$ cat config.mk
export PLATFORM = ihp-sg13g2
export DESIGN_NAME = mem_port_arbiter
export DESIGN_NICKNAME = d
export VERILOG_FILES = /design/src/rtl/mem_port_arbiter.sv
export SDC_FILE = /design/constraint.sdc
export NUM_CORES = 1
export LEC_CHECK = 0
export BUFFER_PORTS_ARGS = -buffer_cell sg13g2_buf_2
export CORE_AREA = 18 18 151 154
export CTS_CLUSTER_DIAMETER = 60
export DETAILED_ROUTE_END_ITERATION = 8
export DIE_AREA = 0 0 169 172
export PLACE_DENSITY = 0.73
export SLEW_MARGIN = 20
export SYNTH_ARGS = -nofsm -noshare
export SYNTH_HDL_FRONTEND = slang
export SYNTH_SLANG_ARGS = --single-unit
$ cat constraint.sdc
create_clock -name clk -period 1.24 [get_ports clk]
set_input_delay 0.062 -clock clk [delete_from_list [all_inputs] [get_ports clk]]
set_output_delay 0.062 -clock clk [all_outputs]
set_load 0.02 [all_outputs]
$ cat src/rtl/mem_port_arbiter.sv
// Two-port (fetch/data) arbiter in front of a single-ported 64-bit memory with a
// one-cycle read latency. Optional fetch starvation guard: ARB_STARVE_GUARD_EN.
module mem_port_arbiter #(
  parameter int MEM_DWORDS   = 4096,
  parameter int STARVE_LIMIT = 4
) (
  input  logic        clk,
  input  logic        rst_n,
  input  logic        if_req_valid,
  output logic        if_req_ready,
  input  logic [63:0] if_req_addr,
  output logic        if_rsp_valid,
  output logic [31:0] if_rsp_data,
  input  logic        d_req_valid,
  output logic        d_req_ready,
  input  logic [63:0] d_req_addr,
  input  logic        d_req_we,
  input  logic [63:0] d_req_wdata,
  output logic        d_rsp_valid,
  output logic [63:0] d_rsp_data,
  output logic        mem_en,
  output logic        mem_we,
  output logic [63:0] mem_addr,
  output logic [63:0] mem_wdata,
  input  logic [63:0] mem_rdata,
  output logic        busy
);

  // owner      | meaning
  // OWN_NONE   | no response due this cycle
  // OWN_IF     | fetch response due (word select in addr2_q)
  // OWN_D_RD   | data read response due
  // OWN_D_WR   | data write acknowledge due
  typedef enum logic [1:0] {OWN_NONE, OWN_IF, OWN_D_RD, OWN_D_WR} owner_e;

  owner_e      owner_q, owner_d;
  logic        addr2_q, addr2_d;
  logic        oor_q, oor_d;
  logic        if_gnt, d_gnt, starve_force;
  logic [63:0] gnt_dw;
  logic        gnt_in_range;

`ifdef ARB_STARVE_GUARD_EN
  logic [3:0] starve_cnt_q, starve_cnt_d;

  assign starve_force = (starve_cnt_q >= 4'(STARVE_LIMIT));

  // Saturates so a long-waiting fetch cannot wrap back to a low count.
  always_comb begin
    starve_cnt_d = starve_cnt_q;
    if (if_gnt) begin
      starve_cnt_d = 4'd0;
    end else if (if_req_valid && (starve_cnt_q != 4'hF)) begin
      starve_cnt_d = starve_cnt_q + 4'd1;
    end
  end

  always_ff @(posedge clk or negedge rst_n) begin
    if (!rst_n) begin
      starve_cnt_q <= 4'd0;
    end else begin
      starve_cnt_q <= starve_cnt_d;
    end
  end
`else
  localparam int unused_starve_limit = STARVE_LIMIT;
  assign starve_force = 1'b0;
`endif

  // Grants are forced low while rst_n is asserted.
  always_comb begin
    d_gnt  = rst_n & d_req_valid & ~(starve_force & if_req_valid);
    if_gnt = rst_n & if_req_valid & ~d_gnt;
  end

  always_comb begin
    if_req_ready = if_gnt;
    d_req_ready  = d_gnt;
    gnt_dw       = '0;
    if (d_gnt) begin
      gnt_dw = d_req_addr >> 3;
    end else if (if_gnt) begin
      gnt_dw = if_req_addr >> 3;
    end
    gnt_in_range = (gnt_dw < 64'(MEM_DWORDS));
    mem_en       = (d_gnt | if_gnt) & gnt_in_range;
    mem_we       = d_gnt & d_req_we & gnt_in_range;
    mem_addr     = gnt_dw;
    mem_wdata    = (d_gnt & d_req_we) ? d_req_wdata : '0;

    owner_d = OWN_NONE;
    addr2_d = 1'b0;
    oor_d   = 1'b0;
    if (d_gnt) begin
      owner_d = d_req_we ? OWN_D_WR : OWN_D_RD;
      oor_d   = ~gnt_in_range;
    end else if (if_gnt) begin
      owner_d = OWN_IF;
      addr2_d = if_req_addr[2];
      oor_d   = ~gnt_in_range;
    end
  end

  always_ff @(posedge clk or negedge rst_n) begin
    if (!rst_n) begin
      owner_q <= OWN_NONE;
      addr2_q <= 1'b0;
      oor_q   <= 1'b0;
    end else begin
      owner_q <= owner_d;
      addr2_q <= addr2_d;
      oor_q   <= oor_d;
    end
  end

  // Out-of-range reads never strobed the memory, so mem_rdata is stale: return 0.
  always_comb begin
    if_rsp_valid = (owner_q == OWN_IF);
    if_rsp_data  = '0;
    if (if_rsp_valid && !oor_q) begin
      if_rsp_data = addr2_q ? mem_rdata[63:32] : mem_rdata[31:0];
    end
    d_rsp_valid = (owner_q == OWN_D_RD) || (owner_q == OWN_D_WR);
    d_rsp_data  = ((owner_q == OWN_D_RD) && !oor_q) ? mem_rdata : '0;
    busy        = (owner_q != OWN_NONE);
  end

endmodule

$ cat ihp-sg13g2_excerpts/config.mk
# Excerpt of ihp-sg13g2/config.mk
# The design's config.mk overrides what is set with ?=.
export DONT_USE_CELLS += \
sg13g2_lgcp_1 \
sg13g2_sighold \
sg13g2_slgcp_1 \
sg13g2_dfrbp_2
export IO_PLACER_V ?= Metal2
export IO_PLACER_H ?= Metal3
export CORE_MARGIN ?= 17.5
export PLACE_DENSITY ?= 0.65
export MIN_ROUTING_LAYER    ?= Metal2
export MAX_ROUTING_LAYER    ?= Metal5
$ cat ihp-sg13g2_excerpts/tech.lef
# Excerpt of ihp-sg13g2/lef/sg13g2_tech.lef
LAYER Metal1
  TYPE ROUTING ;
  DIRECTION HORIZONTAL ;
  PITCH 0.42 ;
  WIDTH 0.16 ;
END Metal1
LAYER Metal2
  TYPE ROUTING ;
  DIRECTION VERTICAL ;
  PITCH 0.48 ;
  WIDTH 0.20 ;
END Metal2
LAYER Metal3
  TYPE ROUTING ;
  DIRECTION HORIZONTAL ;
  PITCH 0.42 ;
  WIDTH 0.20 ;
END Metal3
LAYER Metal4
  TYPE ROUTING ;
  DIRECTION VERTICAL ;
  PITCH 0.48 ;
  WIDTH 0.20 ;
END Metal4
LAYER Metal5
  TYPE ROUTING ;
  DIRECTION HORIZONTAL ;
  PITCH 0.42 ;
  WIDTH 0.20 ;
END Metal5
# Excerpt of ihp-sg13g2/lef/sg13g2_stdcell.lef
SITE CoreSite
  CLASS CORE ;
  SIZE 0.48 BY 3.78 ;
END CoreSite
$ cat ihp-sg13g2_excerpts/setRC.tcl
# Excerpt of ihp-sg13g2/setRC.tcl
# kohm/um and pF/um, for estimates until the routed wires are extracted.
set_layer_rc -layer Metal2 -resistance 2.53519E-03 -capacitance 1.69121E-04
set_layer_rc -layer Metal3 -resistance 1.54329E-03 -capacitance 1.82832E-04
set_layer_rc -layer Metal4 -resistance 6.31424E-04 -capacitance 1.66454E-04
set_layer_rc -layer Metal5 -resistance 6.84051E-04 -capacitance 8.57431E-05
set_wire_rc -signal -resistance 2.07259E-03 -capacitance 1.73072E-04
set_wire_rc -clock -resistance 2.48603E-03 -capacitance 1.44812E-04
$ cat ihp-sg13g2_excerpts/cells.lib
/* An excerpt, not the whole library; the values are those that the flow read. Cells: for some kinds
   of gate, the type with the most total area after synthesis. It also covers part of the worst
   setup path after layout. Some of that path's arcs have their delay table, with only the index
   points near the path's slews and loads. Further tables are examples, with their first few index
   points only. Other cells, attributes and tables are omitted. */
/* ihp-sg13g2/lib/sg13g2_stdcell_typ_1p20V_25C.lib */
library (sg13g2_stdcell_typ_1p20V_25C) {
  delay_model : table_lookup;
  capacitive_load_unit (1,pf);
  leakage_power_unit : "1pW";
  time_unit : "1ns";
  voltage_unit : "1V";
  nom_temperature : 25;
  nom_voltage : 1.2;
  operating_conditions (sg13g2_stdcell_typ_1p20V_25C) {
    process : 1;
    temperature : 25;
    voltage : 1.2;
  }
  power_lut_template (POWER_7x7ds1) {
    variable_1 : input_transition_time;
    variable_2 : total_output_net_capacitance;
  }
  lu_table_template (TIMING_DELAY_7x7ds1) {
    variable_1 : input_net_transition;
    variable_2 : total_output_net_capacitance;
  }
  cell (sg13g2_a21oi_1) {
    area : 9.072;
    cell_leakage_power : 114.477;
    pin (Y) {
      direction : "output";
      function : "!((A1*A2)+B1)";
      internal_power () {
        related_pin : "B1";
        rise_power (POWER_7x7ds1) {
          index_1 ("0.0186, 0.0966, 0.174");
          index_2 ("0.001, 0.0234");
          values ( \
            "0.00220478, 0.00264468", \
            "0.00214634, 0.00240001", \
            "0.00229774, 0.00232475" \
          );
        }
      }
    }
    pin (A1) {
      direction : "input";
      capacitance : 0.00301392;
    }
    pin (A2) {
      direction : "input";
      capacitance : 0.00304949;
    }
    pin (B1) {
      direction : "input";
      capacitance : 0.00287829;
    }
  }
  cell (sg13g2_and2_1) {
    area : 9.072;
    cell_leakage_power : 137.61;
    pin (X) {
      direction : "output";
      function : "(A*B)";
      internal_power () {
        related_pin : "B";
        rise_power (POWER_7x7ds1) {
          index_1 ("0.0186, 0.0966, 0.174");
          index_2 ("0.001, 0.0234, 0.039");
          values ( \
            "0.00794628, 0.00835555, 0.00835794", \
            "0.00769558, 0.00806195, 0.00815991", \
            "0.00764991, 0.00795531, 0.00799066" \
          );
        }
      }
    }
    pin (A) {
      direction : "input";
      capacitance : 0.00254256;
    }
    pin (B) {
      direction : "input";
      capacitance : 0.00253612;
    }
  }
  cell (sg13g2_buf_1) {
    area : 7.2576;
    pin (X) {
      direction : "output";
      function : "A";
      timing () {
        related_pin : "A";
        timing_sense : positive_unate;
        timing_type : combinational;
        cell_rise (TIMING_DELAY_7x7ds1) {
          index_1 ("0.0186, 0.0966, 0.174");
          index_2 ("0.001, 0.0234, 0.039");
          values ( \
            "0.0497009, 0.115315, 0.158891", \
            "0.0829743, 0.149228, 0.192875", \
            "0.103788, 0.170779, 0.214343" \
          );
        }
      }
    }
    pin (A) {
      direction : "input";
      capacitance : 0.00226339;
    }
  }
  cell (sg13g2_buf_16) {
    area : 45.36;
    pin (X) {
      direction : "output";
      function : "A";
      timing () {
        related_pin : "A";
        timing_sense : positive_unate;
        timing_type : combinational;
        cell_fall (TIMING_DELAY_7x7ds1) {
          index_1 ("0.0186, 0.0966");
          index_2 ("0.001, 0.3744");
          values ( \
            "0.0631229, 0.12956", \
            "0.100157, 0.167888" \
          );
        }
      }
    }
    pin (A) {
      direction : "input";
      capacitance : 0.0170499;
    }
  }
  cell (sg13g2_buf_2) {
    area : 9.072;
    pin (X) {
      direction : "output";
      function : "A";
      timing () {
        related_pin : "A";
        timing_sense : positive_unate;
        timing_type : combinational;
        cell_rise (TIMING_DELAY_7x7ds1) {
          index_1 ("0.0186, 0.0966");
          index_2 ("0.001, 0.0468, 0.078");
          values ( \
            "0.0560683, 0.126202, 0.169967", \
            "0.0935084, 0.164723, 0.20844" \
          );
        }
      }
    }
    pin (A) {
      direction : "input";
      capacitance : 0.00261926;
    }
  }
  cell (sg13g2_buf_8) {
    area : 23.5872;
    pin (X) {
      direction : "output";
      function : "A";
      timing () {
        related_pin : "A";
        timing_sense : positive_unate;
        timing_type : combinational;
        cell_fall (TIMING_DELAY_7x7ds1) {
          index_1 ("0.0966, 0.174");
          index_2 ("0.001, 0.1872, 0.312");
          values ( \
            "0.100198, 0.166951, 0.202729", \
            "0.124937, 0.193854, 0.229647" \
          );
        }
      }
    }
    pin (A) {
      direction : "input";
      capacitance : 0.00856578;
    }
  }
  cell (sg13g2_nand2b_2) {
    area : 14.5152;
    pin (Y) {
      direction : "output";
      function : "!(!A_N*B)";
      timing () {
        related_pin : "A_N";
        timing_sense : positive_unate;
        timing_type : combinational;
        cell_fall (TIMING_DELAY_7x7ds1) {
          index_1 ("0.0186, 0.0966, 0.174");
          index_2 ("0.001, 0.0468, 0.078");
          values ( \
            "0.0842136, 0.188233, 0.254974", \
            "0.122387, 0.226631, 0.293458", \
            "0.148539, 0.254066, 0.320917" \
          );
        }
      }
    }
    pin (A_N) {
      direction : "input";
      capacitance : 0.00219968;
    }
    pin (B) {
      direction : "input";
      capacitance : 0.00561566;
    }
  }
  cell (sg13g2_nand3_1) {
    area : 9.072;
    cell_leakage_power : 87.1848;
    pin (Y) {
      direction : "output";
      function : "!(A*B*C)";
    }
    pin (A) {
      direction : "input";
      capacitance : 0.00287977;
    }
    pin (B) {
      direction : "input";
      capacitance : 0.00300949;
    }
    pin (C) {
      direction : "input";
      capacitance : 0.00297917;
    }
  }
  cell (sg13g2_o21ai_1) {
    area : 9.072;
    cell_leakage_power : 126.64;
    pin (Y) {
      direction : "output";
      function : "!((A1+A2)*B1)";
      timing () {
        related_pin : "A1";
        timing_sense : negative_unate;
        timing_type : combinational;
        cell_rise (TIMING_DELAY_7x7ds1) {
          index_1 ("0.0186, 0.0966");
          index_2 ("0.001, 0.0234");
          values ( \
            "0.0668415, 0.223627", \
            "0.0953483, 0.256032" \
          );
        }
      }
    }
    pin (A1) {
      direction : "input";
      capacitance : 0.00337155;
    }
    pin (A2) {
      direction : "input";
      capacitance : 0.0033406;
    }
    pin (B1) {
      direction : "input";
      capacitance : 0.00320963;
    }
  }
}
# == The excerpt's cells in the synthesized netlist ==
# synth_cells_by_type
cell,count,total_area_um2
and2_1,131,1188.4
a21oi_1,40,362.9
nand3_1,39,353.8
o21ai_1,37,335.7
buf_1,41,297.6
buf_16,3,136.1
buf_8,2,47.2
buf_2,5,45.4
nand2b_2,1,14.5
types not in the excerpt (18),192,1844.6
all cells,491,4626.0

# == Worst setup path after layout, arc by arc ==
# With extracted wires. A load is pins plus wire; the timer also models wire resistance, so a delay can differ from the table's value at that load.
# layout_path_start
path_type,input to output
port_arrival_ns,0.0620
# layout_path_arcs
cell,arc,edges,wire_delay_in_ns,input_transition_ns,load_cap_pF,cell_delay_ns
buf_16,A to X,fall to fall,0.0002,0.0004,0.0332,0.0602
nand2b_2,A_N to Y,fall to fall,0.0003,0.0214,0.0388,0.1712
buf_8,A to X,fall to fall,0.0002,0.1290,0.0394,0.1244
o21ai_1,A1 to Y,fall to rise,0.0005,0.0331,0.0118,0.1481
buf_1,A to X,rise to rise,0.0000,0.1492,0.0076,0.1167
buf_1,A to X,rise to rise,0.0001,0.0436,0.0040,0.0691
buf_1,A to X,rise to rise,0.0000,0.0267,0.0084,0.0747
buf_1,A to X,rise to rise,0.0001,0.0428,0.0085,0.0821
buf_1,A to X,rise to rise,0.0001,0.0439,0.0040,0.0692
buf_1,A to X,rise to rise,0.0000,0.0267,0.0078,0.0730
buf_1,A to X,rise to rise,0.0001,0.0406,0.0061,0.0741
buf_1,A to X,rise to rise,0.0001,0.0346,0.0064,0.0723
buf_1,A to X,rise to rise,0.0001,0.0354,0.0040,0.0656
buf_2,A to X,rise to rise,0.0000,0.0264,0.0249,0.0963
# layout_path_end
t_arrival_ns,1.3611
required_time_ns,1.1780
slack_ns,-0.1831

==> insert_results.sql <==
INSERT INTO impl_metrics (metric_group, metric, value, unit) VALUES
('global_route', 'antenna_found_initial', '0', ''),
('cts', 'cts_root_buffer', 'sg13g2_buf_4', ''),
('synthesis', 'seq_area_frac_synth', '4.24', '%'),
('pwr', 'leakage_power_total', '540', 'nW'),
('floorplanning', 'die_footprint', '29100', 'um^2'),
('place', 'place.detailed.hpwl', '27.9', 'mm'),
('route', 'ant_nets', '0', ''),
('global_route', 'first_global_vias', '5493', ''),
('sta', 'grt_setup_unrepaired', 'true', ''),
('sta', 'finalSetupViolCount', '4', ''),
('synthesis', 'cell_types_with_the_largest_area_share_after_synthesis', 'sg13g2_and2_1, sg13g2_a21oi_1, sg13g2_nand3_1, sg13g2_o21ai_1, sg13g2_nand2_1', ''),
('synthesis', 'yosys.cell_count.top_type', 'sg13g2_and2_1', ''),
('setup_path', 'timing.critical_path.max_delay_family', 'buffers and inverters', ''),
('floorplanning', 'fp.dieW', '169', 'um'),
('layout', 'post_layout_nonfiller_instances', '1082', ''),
('place', 'io_buffer_count', '483', ''),
('synthesis', 'synth_top_area_share', '25.7', '%'),
('pwr', 'power_per_cell_area', '131', 'nW/um^2'),
('global_route', 'grt_use_total', '13.1', '%'),
('layout', 'num_antenna_cells', '0', ''),
('route', 'metal3_wirelength', '15.4', 'mm'),
('synthesis', 'synth_cells', '491', ''),
('cts', 'clock_tree_from_tritoncts', 'built', ''),
('layout', 'fill_cells', '1083', ''),
('sta', 'fanout_violations', '0', ''),
('route', 'vias_per_cell', '5.08', ''),
('status', 'violations_in_the_final_reports', 'negative setup slack', ''),
('synthesis', 'ys_ff_latch', '4', ''),
('setup_path', 'critical_path_buf_inv_count', '12', ''),
('synthesis', 'yosys.area_share.xor_xnor', '0', '%'),
('route', 'detailroute.via_count', '5494', ''),
('sta', 'final.setup.worst_slack', '-0.183', 'ns'),
('route', 'route.layer.metal2.wl', '14.6', 'mm'),
('sta', 'hold-worst-slack', '0.0576', 'ns'),
('cts', 'numCtsBuffers', '3', ''),
('floorplanning', 'core_area', '17500', 'um^2'),
('floorplanning', 'row_count', '35', ''),
('hold_path', 'timing.hold.worst.class', 'in2reg', ''),
('layout', 'post-route-cell-area', '10100', 'um^2'),
('sta', 'min_period', '1.42', 'ns'),
('synthesis', 'mean_area_per_synthesized_cell', '9.42', 'um^2'),
('setup_path', 'max_stage_delay', '0.17', 'ns'),
('route', 'firstDrtPassIters', '5', ''),
('route', 'routedWlPerCell', '28.7', 'um'),
('sta', 'timing.slew.headroom', '91.6', '%'),
('status', 'status', 'finished, violations left', ''),
('layout', 'design.final.nets', '1345', ''),
('cts', 'clkSlewWorstSetupHoldPaths', '0.03', 'ns'),
('synthesis', 'dominant_combinational_cell_family_by_area_after_synthesis', 'simple AND/OR/NAND/NOR gates', ''),
('synthesis', 'synth_largest_area_cell', 'sg13g2_and2_1', ''),
('synthesis', 'muxShareOfSynthArea', '0', '%'),
('sta', 'timing_max_transition_violations_final', '0', ''),
('route', 'route.metal4.wl', '1.05', 'mm'),
('layout', 'proportion_of_layout_cells_with_a_drive_suffix_above_1', '50.6', '%'),
('synthesis', 'synth.lib_cells_used.distinct', '27', ''),
('sta', 'period_share', '115', '%'),
('setup_path', 'worst-setup-path-type', 'in2out', ''),
('setup_path', 'critPathLaunchType', 'primary input', ''),
('cts', 'clock_tree.buffer_depth', '2', ''),
('route', 'drc', '0', ''),
('route', 'totalWireLength', '31.1', 'mm'),
('route', 'detail_route.iter0.violations', '342', ''),
('place', 'placed_cells', '1054', ''),
('setup_path', 'worstPathCellList', 'buf_16 > nand2b_2 > buf_8 > o21ai_1 > buf_1 > buf_1 > buf_1 > buf_1 > buf_1 > buf_1 > buf_1 > buf_1 > buf_1 > buf_2', ''),
('synthesis', 'yosysWarningCount', '1', ''),
('synthesis', 'post_synth_and_or_nand_nor_area_fraction', '61.2', '%'),
('cts', 'htree_num_levels', '1', ''),
('cts', 'cts_hold_buf', '0', ''),
('cts', 'clock_sink_count', '4', ''),
('floorplanning', 'well_tap_count', '0', ''),
('setup_path', 'critPathMaxFanout', '8', '');
==> final cells by class <==
type | count | area [um^2] | share of cell area [%]
inverter | 21 | 114 | 1.13
sequential | 4 | 196 | 1.94
clock buffer | 3 | 43.5 | 0.432
multi-input combinational | 411 | 3800 | 37.7
tie | 3 | 21.8 | 0.216
timing repair buffer | 640 | 5910 | 58.6
==> logic make-up after synthesis <==
logic type / after synthesis
AOI/OAI and AO/OA: 96
buffers and inverters: 75
DFF: 4
other: 1
and+or+nand+nor: 315
==> registers in the layout, summed over array words and instances (netlist names) <==
signal,flops
owner_q,2
oor_q,1
addr2_q,1
==> final timing paths <==
check	from	end	cells past startpoint
setup / recovery	d_req_valid	mem_addr[31]	14
hold / removal	if_req_addr[2]	addr2_q	2
max in group asynchronous	rst_n	oor_q	2
min in group asynchronous	rst_n	addr2_q	2
==> routing by layer <==
metal	global-route usage, %	share of wire [%]	up-vias
Metal4	0.370	3.4	6
Metal5	0.0852	0.32	-
Metal2	29.1	47	2517
Metal3	23.3	49	185
Metal1	-	-	2786
==> report_power, final <==
group | switching (mW) | internal [mW]
combinational | 0.498 | 0.521
sequential | 0.00206 | 0.175
clock | 0.0368 | 0.0878
total | 0.537 | 0.783
==> timing repair <==
action / CTS / global route
pin swaps: 6 / 9
setup buffers: 15 / 13
gates resized for setup: 20 / 22
gates cloned: 0 / 0
setup endpoints to repair: 26 / 102
==> metrics by stage <==
stage	power, mW	setup slack (ns)	utilization (%)
5_1_grt	1.41	-0.224	57.5
4_1_cts	1.29	-0.0440	56.5
3_3_place_gp	1.11	-0.130	54.6
2_1_floorplan	0.578	-0.0286	-
6_report	1.32	-0.183	57.5
3_5_place_dp	1.11	-0.143	54.6
==> cell usage in the layout, fill, tap and decap left out, types with 3 or more instances in the layout <==
| cell type | instances |
|---|---|
| sg13g2_a21oi_1 | 40 |
| sg13g2_a22oi_1 | 18 |
| sg13g2_and2_1 | 129 |
| sg13g2_buf_1 | 112 |
| sg13g2_buf_2 | 502 |
| sg13g2_buf_4 | 13 |
| sg13g2_buf_8 | 15 |
| sg13g2_dfrbpq_1 | 4 |
| sg13g2_inv_1 | 21 |
| sg13g2_nand2_1 | 45 |
| sg13g2_nand3_1 | 39 |
| sg13g2_nand3b_1 | 6 |
| sg13g2_nand4_1 | 4 |
| sg13g2_nor2_1 | 35 |
| sg13g2_nor2b_1 | 33 |
| sg13g2_nor4_1 | 3 |
| sg13g2_nor4_2 | 9 |
| sg13g2_o21ai_1 | 37 |
| sg13g2_tielo | 3 |
(Power assumes the default switching activity.)
